File: config.mk
export PLATFORM = ihp-sg13g2
export DESIGN_NAME = unidade_funcional_r_pipe_flat
export DESIGN_NICKNAME = d
export VERILOG_FILES = /design/src/rtl/ufr_pkg.sv /design/src/rtl/ufr_if.sv /design/src/rtl/ufr_alu.sv /design/src/rtl/unidade_funcional_r_pipe.sv /design/src/flat_wrapper.sv
export SDC_FILE = /design/constraint.sdc
export NUM_CORES = 1
export LEC_CHECK = 0
export BUFFER_PORTS_ARGS = -buffer_cell sg13g2_buf_2
export CAP_MARGIN = 25
export CORE_ASPECT_RATIO = 0.5
export CORE_MARGIN = 17
export CORE_UTILIZATION = 25
export CTS_CLUSTER_SIZE = 6
export DETAILED_ROUTE_END_ITERATION = 7
export SLEW_MARGIN = 20
export SYNTH_ARGS = -nofsm -noshare
export SYNTH_HDL_FRONTEND = slang
export SYNTH_SLANG_ARGS = --single-unit
File: constraint.sdc
create_clock -name clk -period 2.4 [get_ports clk]
set_clock_uncertainty 0.2 [all_clocks]
set_input_delay 0.48 -clock clk [delete_from_list [all_inputs] [get_ports clk]]
set_output_delay 0.48 -clock clk [all_outputs]
set_load 0.005 [all_outputs]
File: src/rtl/ufr_pkg.sv
// Shared definitions for the pipelined R-type functional unit:
// operation encodings, the ADD4/SUB4 immediate and default widths.
package ufr_pkg;

    typedef enum logic [2:0] {
        UFOP_ADD  = 3'b000,
        UFOP_SUB  = 3'b001,
        UFOP_SLT  = 3'b010,
        UFOP_CMP  = 3'b011,
        UFOP_ADD4 = 3'b100,
        UFOP_SUB4 = 3'b101
    } ufop_e;

    localparam int unsigned UFR_IMM4   = 4;
    localparam int          UFR_TAG_W  = 4;
    localparam int          UFR_DATA_W = 16;

endpackage

File: src/rtl/ufr_if.sv
// Reservation-station issue port and CDB request port of the functional unit.
// The master side is the RS/CDB arbiter; the slave side is the unit itself.
interface ufr_if
    import ufr_pkg::*;
#(
    parameter int DATA_W = UFR_DATA_W,
    parameter int TAG_W  = UFR_TAG_W
);

    logic              in_valid;
    logic              in_ready;
    logic [DATA_W-1:0] in_A;
    logic [DATA_W-1:0] in_B;
    logic [2:0]        in_Ufop;
    logic [TAG_W-1:0]  in_tag;

    logic              out_valid;
    logic [DATA_W-1:0] out_Q;
    logic [TAG_W-1:0]  out_tag;
    logic              out_err;
    logic              cdb_grant;

    modport master (
        output in_valid, in_A, in_B, in_Ufop, in_tag, cdb_grant,
        input  in_ready, out_valid, out_Q, out_tag, out_err
    );

    modport slave (
        input  in_valid, in_A, in_B, in_Ufop, in_tag, cdb_grant,
        output in_ready, out_valid, out_Q, out_tag, out_err
    );

endinterface

File: src/rtl/ufr_alu.sv
// Combinational result/err computation of the R-type unit; all results
// wrap modulo 2^DATA_W, SLT signedness chosen by SLT_SIGNED.
module ufr_alu
    import ufr_pkg::*;
#(
    parameter int DATA_W     = UFR_DATA_W,
    parameter int SLT_SIGNED = 0
) (
    input  logic [DATA_W-1:0] a,
    input  logic [DATA_W-1:0] b,
    input  logic [2:0]        ufop,
    output logic [DATA_W-1:0] q,
    output logic              err
);

    localparam logic [DATA_W-1:0] IMM4 = DATA_W'(UFR_IMM4);

    logic less;

    generate
        if (SLT_SIGNED != 0) begin : g_slt_signed
            assign less = $signed(a) < $signed(b);
        end else begin : g_slt_unsigned
            assign less = a < b;
        end
    endgenerate

    always_comb begin
        q   = '0;
        err = 1'b0;
        case (ufop)
            UFOP_ADD:  q = a + b;
            UFOP_SUB:  q = a - b;
            UFOP_SLT:  q = DATA_W'(less);
            UFOP_CMP:  q = DATA_W'(a == b);
            UFOP_ADD4: q = b + IMM4;
            UFOP_SUB4: q = b - IMM4;
            default:   err = 1'b1;
        endcase
    end

endmodule

File: src/rtl/unidade_funcional_r_pipe.sv
// Pipelined R-type functional unit: result computed into stage 1, then
// carried through LATENCY (1..8) stages and held for the CDB until granted.
// Optional macro UFR_FLUSH_EN adds a flush input that drops in-flight ops.
module unidade_funcional_r_pipe
    import ufr_pkg::*;
#(
    parameter int DATA_W     = UFR_DATA_W,
    parameter int TAG_W      = UFR_TAG_W,
    parameter int LATENCY    = 2,
    parameter int SLT_SIGNED = 0
) (
    input  logic  clk,
    input  logic  rst,
`ifdef UFR_FLUSH_EN
    input  logic  flush,
`endif
    ufr_if.slave  bus,
    output logic  busy
);

    logic [LATENCY-1:0] stage_valid;
    logic [DATA_W-1:0]  stage_q   [LATENCY];
    logic [TAG_W-1:0]   stage_tag [LATENCY];
    logic [LATENCY-1:0] stage_err;

    logic [DATA_W-1:0]  alu_q;
    logic               alu_err;
    logic               stall;
    logic               accept;
    logic               flush_now;

`ifdef UFR_FLUSH_EN
    assign flush_now = flush;
`else
    assign flush_now = 1'b0;
`endif

    ufr_alu #(
        .DATA_W     (DATA_W),
        .SLT_SIGNED (SLT_SIGNED)
    ) u_alu (
        .a    (bus.in_A),
        .b    (bus.in_B),
        .ufop (bus.in_Ufop),
        .q    (alu_q),
        .err  (alu_err)
    );

    // A result waiting for the CDB freezes the whole pipe, bubbles included.
    assign stall        = stage_valid[LATENCY-1] && !bus.cdb_grant;
    assign bus.in_ready = !stall && !flush_now;
    assign accept       = bus.in_valid && bus.in_ready;

    always_ff @(posedge clk or posedge rst) begin
        if (rst) begin
            stage_valid <= '0;
        end else if (flush_now) begin
            stage_valid <= '0;
        end else if (!stall) begin
            stage_valid[0] <= accept;
            for (int i = 1; i < LATENCY; i++) begin
                stage_valid[i] <= stage_valid[i-1];
            end
        end
    end

    // Data registers are left untouched by a flush; only validity is dropped.
    always_ff @(posedge clk or posedge rst) begin
        if (rst) begin
            stage_err <= '0;
            for (int i = 0; i < LATENCY; i++) begin
                stage_q[i]   <= '0;
                stage_tag[i] <= '0;
            end
        end else if (!stall && !flush_now) begin
            if (accept) begin
                stage_q[0]   <= alu_q;
                stage_tag[0] <= bus.in_tag;
                stage_err[0] <= alu_err;
            end
            for (int i = 1; i < LATENCY; i++) begin
                stage_q[i]   <= stage_q[i-1];
                stage_tag[i] <= stage_tag[i-1];
                stage_err[i] <= stage_err[i-1];
            end
        end
    end

    assign bus.out_valid = stage_valid[LATENCY-1];
    assign bus.out_Q     = stage_q[LATENCY-1];
    assign bus.out_tag   = stage_tag[LATENCY-1];
    assign bus.out_err   = stage_err[LATENCY-1];
    assign busy          = |stage_valid;

endmodule

File: src/flat_wrapper.sv
// flat-port wrapper written by rule: the top's interface ports become plain ports
module unidade_funcional_r_pipe_flat import ufr_pkg::*;
#(
    parameter int DATA_W     = UFR_DATA_W,
    parameter int TAG_W      = UFR_TAG_W,
    parameter int LATENCY    = 2,
    parameter int SLT_SIGNED = 0
)
  (clk, rst, busy, bus_in_valid, bus_in_A, bus_in_B, bus_in_Ufop, bus_in_tag, bus_cdb_grant, bus_in_ready, bus_out_valid, bus_out_Q, bus_out_tag, bus_out_err);
  ufr_if #(.DATA_W(DATA_W), .TAG_W(TAG_W)) bus_i ();
  input  logic clk;
  input  logic rst;
  output logic busy;
  input wire logic [$bits(bus_i.in_valid)-1:0] bus_in_valid;
  input wire logic [$bits(bus_i.in_A)-1:0] bus_in_A;
  input wire logic [$bits(bus_i.in_B)-1:0] bus_in_B;
  input wire logic [$bits(bus_i.in_Ufop)-1:0] bus_in_Ufop;
  input wire logic [$bits(bus_i.in_tag)-1:0] bus_in_tag;
  input wire logic [$bits(bus_i.cdb_grant)-1:0] bus_cdb_grant;
  output wire logic [$bits(bus_i.in_ready)-1:0] bus_in_ready;
  output wire logic [$bits(bus_i.out_valid)-1:0] bus_out_valid;
  output wire logic [$bits(bus_i.out_Q)-1:0] bus_out_Q;
  output wire logic [$bits(bus_i.out_tag)-1:0] bus_out_tag;
  output wire logic [$bits(bus_i.out_err)-1:0] bus_out_err;
  assign bus_i.in_valid = bus_in_valid;
  assign bus_i.in_A = bus_in_A;
  assign bus_i.in_B = bus_in_B;
  assign bus_i.in_Ufop = bus_in_Ufop;
  assign bus_i.in_tag = bus_in_tag;
  assign bus_i.cdb_grant = bus_cdb_grant;
  assign bus_in_ready = bus_i.in_ready;
  assign bus_out_valid = bus_i.out_valid;
  assign bus_out_Q = bus_i.out_Q;
  assign bus_out_tag = bus_i.out_tag;
  assign bus_out_err = bus_i.out_err;
  unidade_funcional_r_pipe #(.DATA_W(DATA_W), .TAG_W(TAG_W), .LATENCY(LATENCY), .SLT_SIGNED(SLT_SIGNED)) u_core (.clk(clk), .rst(rst), .bus(bus_i), .busy(busy));
endmodule
==> impl_results.md, run 1 <==
- Fin. Hold Viols: 0
- Status: complete, no violations
- Mapped Nets: 578
- Vias: 3783
- Total negative slack: 0 ns
- P&R area growth vs syn: 9.92%
- Worst-Margin Slew: 0.257 ns
- DR WL/cell: 24.1 um
- Die area: 42100 sq um
- Sequential share of the synthesized area: 0.301
- Crit-path cells: buf_2 > nand3_1 > a221oi_1 > nor2_2 > o21ai_1 > a221oi_1 > or4_1 > or3_1 > mux2_1 > a21oi_2 > nor3_2 > a21oi_2
- Global-route wire length before repair: 24.0 mm
- Starting DRT DRC Count: 163
- All-Layer GR Usage: 0.0473
- Initial antenna violation count: 0
- Initial Utilization: 0.256
- Synth cell types: 39
- Gr busiest metal: Metal2
- WHS Path Cells: 2
- CTS Buf Count: 9
- Critical Path Slowest Stage Cell: a221oi_1
- Reg2reg end: u_core.bus.out_Q[6]
- Critical path depth: 12
- Die X-Extent: 274 um
- I/O pin total: 67
- Clock-pin slew on the worst setup and hold paths: 0.03 ns
- Rel. slew slack: 0.898
- Pin count of the biggest net entering global routing: 9
- Final core occ: 0.281
- GR Overflow Total: 0
- DR pass1 iterations: 4
- Grt Metal3 use: 0.0677
- MaxCap Viol Count: 0
- CTS Buffer Depth: 2
- CP arrival: 2.11 ns
- Slew Limit Fails: 0
- Routed Antenna Nets: 0
- Final Cycle Share: 0.940
- FF-to-FF setup slack: 0.79 ns
- Worst reg2reg path depth: 6
- Vias in the first global route: 3904
- Static Leakage: 1280 nW
- End point of the critical path: u_core.stage_q[27]
- Metal2 usage: 0.128
- Main flop type after synthesis: dfrbpq_1
- Core area: 28000 sq um
- CTS tree: done
- R2R Path Start: u_core.stage_valid[1]
- Rows: 31
- Root buffer cell: buf_8
- Buffers added on ports: 66
- Setup CP Type: in2reg
- Max incr delay on CP: 0.24 ns
- Top-area cell type share of the netlist area: 0.301
- Max-fanout violation count: 0
- Hold wc startpoint: u_core.stage_q[21]
- GPL Wtd Cong: 0.445
- H-tree level count: 3
- Max Freq: 443 MHz
- WP data required: 2.25 ns
- Mapped Cells: 535
- Cell area after technology mapping: 7170 sq um
- CP delay by family, top: simple AND/OR/NAND/NOR gates
- Drt drc: 0
- Yosys warns: 1
- P per Cell Area: 280 nW/um^2
- N_taps: 0
- Max Fanout on Critical Path: 4
- Final setup violating endpoints: 0
- Total power: 2.21 mW
- Peak supply drop: 4.24 mV
- RSZ-0062 raised after global routing: no
- Area contributors post-synth: dfrbpq_1 30%, mux2_1 7.6%, o21ai_1 6.7%
- Buffer count from post-CTS setup fixing: 0
- Final min period: 2.26 ns
- Worst setup startpoint: bus_in_B[0]
- Top cells by count, synth: 54 x nand2_1, 53 x o21ai_1, 44 x dfrbpq_1, 40 x buf_1, 34 x nor2_1
- Count leader, synth: nand2_1
- Die Span Y: 154 um
- FF+latch count, synth: 44
- Avg Synthesized Cell Area: 13.4 sq um
- Clock sinks: 44
- Skew-Pair Late Insertion Delay: 0.17 ns
- Setup crit start kind: input port
- Largest area contributor in the netlist: dfrbpq_1
- N_diodes: 0
- Final HPWL DP: 12.8 mm
- Vias/cell: 6.05
- Nets: 666
- Crit path buffers/inverters: 1
- Overall routed net length: 15.0 mm
- CP Capture Type: register
- Hold WC Path Type: reg2reg
- Fraction of layout cells with a size suffix above 1: 0.154
- Routing usage on Metal4: 0
[area by class of cell]
type,instances,area (sq um)
fill,1961,20100
inverter,34,198
sequential,44,2160
timing repair buffer,137,1120
multi-input combinational,397,4170
clock buffer,9,212
clock inverter,4,21.8
[where the power goes]
group / switching, mW / internal, mW / total, mW
clock network: 0.174 / 0.280 / 0.455
registers: 0.0504 / 1.18 / 1.23
logic: 0.272 / 0.254 / 0.526
[registers in the layout (all words and copies together) (netlist names)]
signal              count
u_core.bus.out_Q       16
u_core.stage_q         16
u_core.bus.out_tag      4
u_core.stage_tag        4
u_core.stage_err        2
u_core.stage_valid      2
[through the flow]
step                      std cells  cell area (sq um)  worst slack, ns  hold WS, ns
after floorplan                 535               7170            0.185       0.0605
after global placement          612               7640           0.0238       0.0747
after detailed placement        612               7640         -0.00304       0.0778
after CTS                       625               7870            0.176       0.0859
after global routing            625               7880           0.0349        0.106
final                           625               7880            0.143       0.0801
[kinds of logic (layout without fill, tap and decap cells)]
group	Yosys count	count (layout)	share of synthesized area
AOI/OAI and AO/OA	124	124	0.175
xor gates and xnor gates	40	40	0.0810
buffers and inverters	94	184	0.118
DFF	44	44	0.301
muxes	30	30	0.0759
and+or+nand+nor	203	203	0.249
[worst register-to-register path: stages, from the launching register on]
cell      delay (ns)
dfrbpq_1        0.19
nor2b_1         0.12
buf_1           0.18
buf_1           0.19
buf_1           0.19
buf_1           0.22
mux2_1          0.20
[metal layers]
layer,routed length (um),share of wire
Metal3,5920,0.39
Metal2,8810,0.59
Metal4,320,0.021
Metal5,0,0
[worst min-delay path by stage]
stage / to / slack (ns)
after floorplan: u_core.bus.out_Q[11] / 0.06
after detailed placement: u_core.stage_q[21] / 0.08
final: u_core.stage_q[21] / 0.08
after global routing: u_core.stage_q[21] / 0.11
after global placement: u_core.stage_q[26] / 0.07
after CTS: u_core.stage_q[21] / 0.09
[cells in the final DEF (no fill, tap or decap)]
master     n
xor2_1     9
or3_1      2
nor3_1    26
nand2_1   54
or4_1      2
or2_1      5
nand3_1   21
inv_1     35
xnor2_1   31
nor2b_2    2
inv_2      1
inv_4      2
nor2_1    34
buf_2     70
nor3_2     4
a21oi_2    3
and4_1     1
a22oi_1   17
a21o_1     7
and3_1     2
nor2_2     2
nand4_1    8
a21oi_1   33
a21o_2     1
o21ai_1   53
nand2_2    1
nand2b_2   1
mux2_1    30
a221oi_1  10
nand3b_1   2
dfrbpq_1  44
buf_1     67
nor4_1     5
nand2b_1  13
and2_1    10
nor2b_1    8
buf_8      9
[what timing repair did]
| item | in CTS | in global routing |
|---|---|---|
| endpoints found under the hold margin | 0 | 0 |
| resized for setup | 0 | 1 |
| endpoints found under the setup margin | 0 | 1 |
| hold buffers | 0 | 0 |
(Power assumes the default switching activity.)
==> run 2: changes to the inputs <==
CORE_ASPECT_RATIO = 2   (was 0.5)
SETUP_SLACK_MARGIN = 0.5   (was default)
==> run 2 against run 1 <==
- via count is 8.9% higher
- die area is the same
- worst setup slack worse by 0.036 ns
- clock-buffer cell count is the same
- power up 2.8%
- sequential power hardly changed
- critical endpoint is now u_core.stage_q[18]
- register-to-register slack hardly changed
- utilization grew 3.1 points
- non-clock buffer count increased by 50
- critical path depth up 12
- largest cell class unchanged
- routed wire length increased by 11%
==> impl_results.md, run 2 (synthesis results as in run 1) <==
- Cells after DPL: 627
- CP arrival: 2.15 ns
- Core area: 27900 sq um
- WP data required: 2.26 ns
- DR WL/cell: 24.7 um
- Final HPWL DP: 13.7 mm
- Die Span Y: 274 um
- CP Capture Type: register
- Cell Area, Placed: 7810 sq um
- FF+latch area: 2160 sq um
- H-tree level count: 3
- Slew Limit Fails: 0
- Leading cell type in the layout, fill and taps excluded: buf_1
- Fraction of layout cells with a size suffix above 1: 0.204
- Starting DRT DRC Count: 333
- Static Leakage: 1230 nW
- P&R area growth vs syn: 21.4%
- Vias in the first global route: 3838
- RSZ-0062 raised after global routing: yes
- Skew-Pair Late Insertion Delay: 0.17 ns
- Drt drc: 0
- Setup CP Type: in2reg
- Nets: 716
- Final Cycle Share: 0.955
- Hold buffer count at cts: 0
- Routed Antenna Nets: 0
- Buffers added on ports: 66
- N_taps: 0
- Total power: 2.27 mW
- Hold WC Path Type: reg2reg
- R2R Path Start: u_core.stage_valid[1]
- Fin area: 8700 sq um
- Hold wc startpoint: u_core.stage_q[19]
- Initial Utilization: 0.257
- MaxCap Viol Count: 0
- Clock sinks: 44
- Worst-Margin Slew: 0.300 ns
- Status: complete, no violations
- Vias/cell: 6.10
- Overall routed net length: 16.7 mm
- Pin count of the biggest net entering global routing: 9
- Max Fanout on Critical Path: 3
- Die area: 42100 sq um
- Max Freq: 436 MHz
- Setup crit start kind: input port
- CTS tree: done
- Die X-Extent: 154 um
- Worst setup startpoint: bus_in_A[1]
- Multi-input logic area: 4320 sq um
- Max-fanout violation count: 0
- Root buffer cell: buf_8
- Vias: 4118
- Peak supply drop: 7.28 mV
- Fin. Hold Viols: 0
- Final setup violating endpoints: 0
- Global-route wire length before repair: 25.8 mm
- Initial antenna violation count: 0
- Final min period: 2.29 ns
- Rel. slew slack: 0.880
- CTS Buffer Depth: 2
- Layout Cells excl Fill: 675
- P per Cell Area: 261 nW/um^2
- GPL Wtd Cong: 0.491
- Filler Cell Count: 1940
- DR pass1 iterations: 5
- Rows: 62
- All-Layer GR Usage: 0.0544
- Clock-pin slew on the worst setup and hold paths: 0.03 ns
- I/O pin total: 67
- Commonest non-fill, non-tap cells in the layout: 103 x buf_1, 69 x buf_2, 53 x o21ai_1, 49 x nand2_1, 44 x dfrbpq_1
- CTS Buf Count: 9
- GR Overflow Total: 0
- N_diodes: 0
[run 2: path summary, 6_finish.rpt]
kind | to | slack (ns) | cells past startpoint
min | u_core.stage_q[19] | 0.08 | 2
max reg2reg | u_core.stage_q[17] | 0.80 | 7
max | u_core.stage_q[18] | 0.11 | 24
min in group asynchronous | u_core.bus.out_tag[2] | 0.42 | 2
max in group asynchronous | u_core.stage_q[17] | 1.08 | 4
min reg2reg | u_core.stage_q[19] | 0.08 | 2
[run 2: repair_timing]
item                       4_1_cts  5_1_grt
resized for setup               26       26
pin swaps                       22       38
setup endpoints to repair       11       16
setup buffers                   24       11
[run 2: routing by layer]
layer,up-vias,GRT usage,share of wire,wire (um)
Metal1,2126,-,-,-
Metal2,1817,0.156,0.55,9180
Metal3,175,0.0695,0.38,6270
Metal4,0,0.00359,0.075,1250
Metal5,-,0,0,0
[run 2: area by class of cell]
cell class | count | share of cell area
Clock inverter | 4 | 0.00250
Clock buffer | 9 | 0.0244
Multi-Input combinational cell | 397 | 0.496
Sequential cell | 44 | 0.248
Timing Repair Buffer | 187 | 0.205
Inverter | 34 | 0.0236
[run 2: worst max-delay path, cell delays in order]
cell and delay (ns):
buf_8 0.05, nand3_1 0.10, buf_1 0.09, buf_1 0.07
buf_2 0.07, buf_1 0.06, buf_1 0.06, buf_1 0.06
buf_1 0.07, buf_1 0.06, buf_1 0.07, buf_1 0.06
buf_1 0.07, buf_1 0.06, buf_1 0.07, buf_2 0.08
a21oi_2 0.07, nand2_2 0.05, o21ai_1 0.06, xnor2_1 0.11
nor2_1 0.05, xnor2_1 0.10, a22oi_1 0.08, inv_1 0.04
[run 2: stage by stage]
step           hold WS (ns)  setup slack (ns)  utilization  setup TNS, ns
6_report             0.0820             0.108        0.312              0
5_1_grt               0.100          -0.00361        0.312       -0.00361
4_1_cts              0.0854             0.207        0.302              0
3_5_place_dp         0.0778           0.00896        0.280              0
3_3_place_gp         0.0749            0.0204        0.280              0
2_1_floorplan        0.0605             0.238            -              0
[run 2: power breakdown]
group | total, mW | switching [mW] | internal, mW
Sequential | 1.22 | 0.0422 | 1.18
Clock | 0.459 | 0.178 | 0.280
Combinational | 0.594 | 0.292 | 0.301
==> run 3: changes to the inputs <==
ABC_AREA = 1   (was default)
==> run 3 against run 2 <==
- the run now ends with setup timing unresolved
- clock power grew 1%
- clock-buffer cell count unchanged
- non-clock buffer count rose by 79
- flip-flop and latch count is the same
- worst hold slack gained 0.0051 ns
- register-to-register slack better by 0.17 ns
- power up 0.11%
- via count about the same
==> impl_results.md, run 3 <==
- Drt drc: 0
- Status: complete, but fails checks
- Max-fanout violation count: 0
- Final HPWL DP: 12.9 mm
- N_diodes: 0
- Global-route wire length before repair: 24.7 mm
- Failing checks: setup timing
- Max incr delay on CP: 0.17 ns
- CTS Buffer Depth: 2
- Main flop type after synthesis: dfrbpq_1
- Vias/cell: 5.44
- Die area: 37800 sq um
- Hold path endpoint: u_core.stage_q[20]
- Multi-input logic area: 3530 sq um
- Nets: 799
- DR WL/cell: 22.2 um
- GR Overflow Total: 0
- Top-area cell type share of the netlist area: 0.343
- Worst reg2reg path depth: 7
- Leading cell type in the layout, fill and taps excluded: buf_1
- Final min period: 2.85 ns
- Mapped Nets: 556
- CP Capture Type: register
- Pin count of the biggest net entering global routing: 9
- FF+latch count, synth: 44
- Initial antenna violation count: 0
- Rows: 58
- Sequential share of the synthesized area: 0.343
- Root buffer cell: buf_8
- Setup crit start kind: input port
- Hold WC Path Type: reg2reg
- Reg2reg end: u_core.stage_tag[4]
- WP data required: 2.26 ns
- R2R Path Start: u_core.stage_valid[1]
- FF+latch area: 2160 sq um
- Die Span Y: 258 um
- MaxCap Viol Count: 0
- Skew-Pair Late Insertion Delay: 0.17 ns
- Static Leakage: 1020 nW
- Starting DRT DRC Count: 201
- Hold wc startpoint: u_core.stage_q[20]
- Die X-Extent: 146 um
- Top cells by count, synth: 78 x nand2_1, 74 x inv_1, 58 x nor2_1, 44 x dfrbpq_1, 34 x o21ai_1
- CP arrival: 2.71 ns
- P per Cell Area: 263 nW/um^2
- I/O pin total: 67
- Clock-pin slew on the worst setup and hold paths: 0.03 ns
- Metal2 layer wirelength in the final routing: 9.31 mm
- Mapped Cells: 513
- GPL Wtd Cong: 0.493
- Filler Cell Count: 1715
- Fin. Hold Viols: 0
- Setup CP Type: in2reg
- Most frequent CP cell: buf_1
- Max Freq: 351 MHz
- Total power: 2.28 mW
- Largest area contributor in the netlist: dfrbpq_1
- Fraction of layout cells with a size suffix above 1: 0.222
- Total negative slack: -2.18 ns
- Area contributors post-synth: dfrbpq_1 34%, nand2_1 9.0%, nor2_1 6.7%
- Rel. slew slack: 0.898
- CTS tree: done
- Clock sinks: 44
- Max Fanout on Critical Path: 4
- Synth cell types: 27
- FF-to-FF setup slack: 0.97 ns
- Slew Limit Fails: 0
- Count leader, synth: nand2_1
- Worst-Margin Slew: 0.257 ns
- P&R area growth vs syn: 37.4%
- RSZ-0062 raised after global routing: yes
- Vias in the first global route: 3887
- H-tree level count: 3
- Buffers added on ports: 66
- Final setup margin: -0.450 ns
- N_taps: 0
- Final Cycle Share: 1.19
- Cell area after technology mapping: 6290 sq um
- Peak supply drop: 6.32 mV
- Avg Synthesized Cell Area: 12.3 sq um
- Initial Utilization: 0.256
- Core area: 24500 sq um
- CTS Buf Count: 9
- Overall routed net length: 16.8 mm
- Final setup violating endpoints: 9
- All-Layer GR Usage: 0.0588
- Commonest non-fill, non-tap cells in the layout: 167 x buf_1, 90 x buf_2, 76 x inv_1, 64 x nand2_1, 55 x nor2_1
- Critical Path Slowest Stage Cell: nand4_1
- Vias: 4120
- WHS Path Cells: 2
- Metal4 wire len: 1.48 mm
- DR pass1 iterations: 5
- Routed Antenna Nets: 0
- Routed wl Metal3: 5.99 mm
- Yosys warns: 1
## run 3: cell count changes after synthesis, sizes merged, moves of 5 or more
cell / before / now
or2: 5 / 0
inv: 34 / 76
nor2: 36 / 62
a21oi: 36 / 30
buf: 60 / 34
nand2: 55 / 101
xnor2: 31 / 18
mux2: 30 / 14
nand3: 21 / 33
and2: 10 / 5
o21ai: 53 / 34
a21o: 8 / 2
nor3: 30 / 5
## run 3: how the worst max path moves through the flow
stage	from	to	slack (ns)
after floorplan	bus_in_B[1]	u_core.stage_q[30]	-0.02
after global placement	bus_in_B[0]	u_core.stage_q[31]	-0.32
after detailed placement	bus_in_B[0]	u_core.stage_q[31]	-0.35
after CTS	bus_in_B[1]	u_core.stage_q[16]	-0.05
after global routing	bus_in_A[1]	u_core.stage_q[16]	-0.58
final	bus_in_A[1]	u_core.stage_q[16]	-0.45
## run 3: kinds of logic (layout without fill, tap and decap cells)
kind of cell	after synthesis	in the layout	share of synthesized area
DFF	44	44	0.343
xor gates and xnor gates	23	23	0.0531
and+or+nand+nor	235	235	0.311
buffers and inverters	110	355	0.113
AOI/OAI and AO/OA	87	87	0.140
muxes	14	14	0.0404
## run 3: where the power goes
part | switching, mW | internal [mW]
clock | 0.183 | 0.280
combinational | 0.304 | 0.295
sequential | 0.0390 | 1.17
## run 3: routing by layer
layer | track usage | vias up | part of all wire
Metal2 | 0.167 | 1763 | 0.55
Metal4 | 0.00709 | 4 | 0.088
Metal3 | 0.0741 | 190 | 0.36
Metal1 | - | 2163 | -
Metal5 | 0 | - | 0.0015
## run 3: metrics by stage
| step | instance area [sq um] | hold slack, ns | cells | setup slack [ns] | utilization |
|---|---|---|---|---|---|
| 2_1_floorplan | 6320 | 0.0658 | 513 | -0.0216 | - |
| 3_3_place_gp | 7400 | 0.0775 | 650 | -0.323 | 0.302 |
| 3_5_place_dp | 7400 | 0.0809 | 650 | -0.351 | 0.302 |
| 4_1_cts | 8320 | 0.0894 | 731 | -0.0494 | 0.339 |
| 5_1_grt | 8640 | 0.107 | 758 | -0.578 | 0.352 |
| 6_report | 8640 | 0.0871 | 758 | -0.450 | 0.352 |
## run 3: final cells by class
class / count / share of cell area
Clock inverter: 4 / 0.00252
Inverter: 76 / 0.0487
Clock buffer: 9 / 0.0246
Sequential cell: 44 / 0.249
Multi-Input combinational cell: 359 / 0.409
Timing Repair Buffer: 266 / 0.266
## run 3: timing repair
action | CTS | global route
setup buffers | 68 | 27
resized for setup | 25 | 34
pin swaps | 25 | 16
hold buffers | 0 | 0
setup endpoints to repair | 10 | 13
## run 3: worst max-delay path, delay by kind of cell
kind,cells,cell delay [ns]
buffers and inverters,21,1.52
AND/OR/NAND/NOR,6,0.57
XOR/XNOR,1,0.14
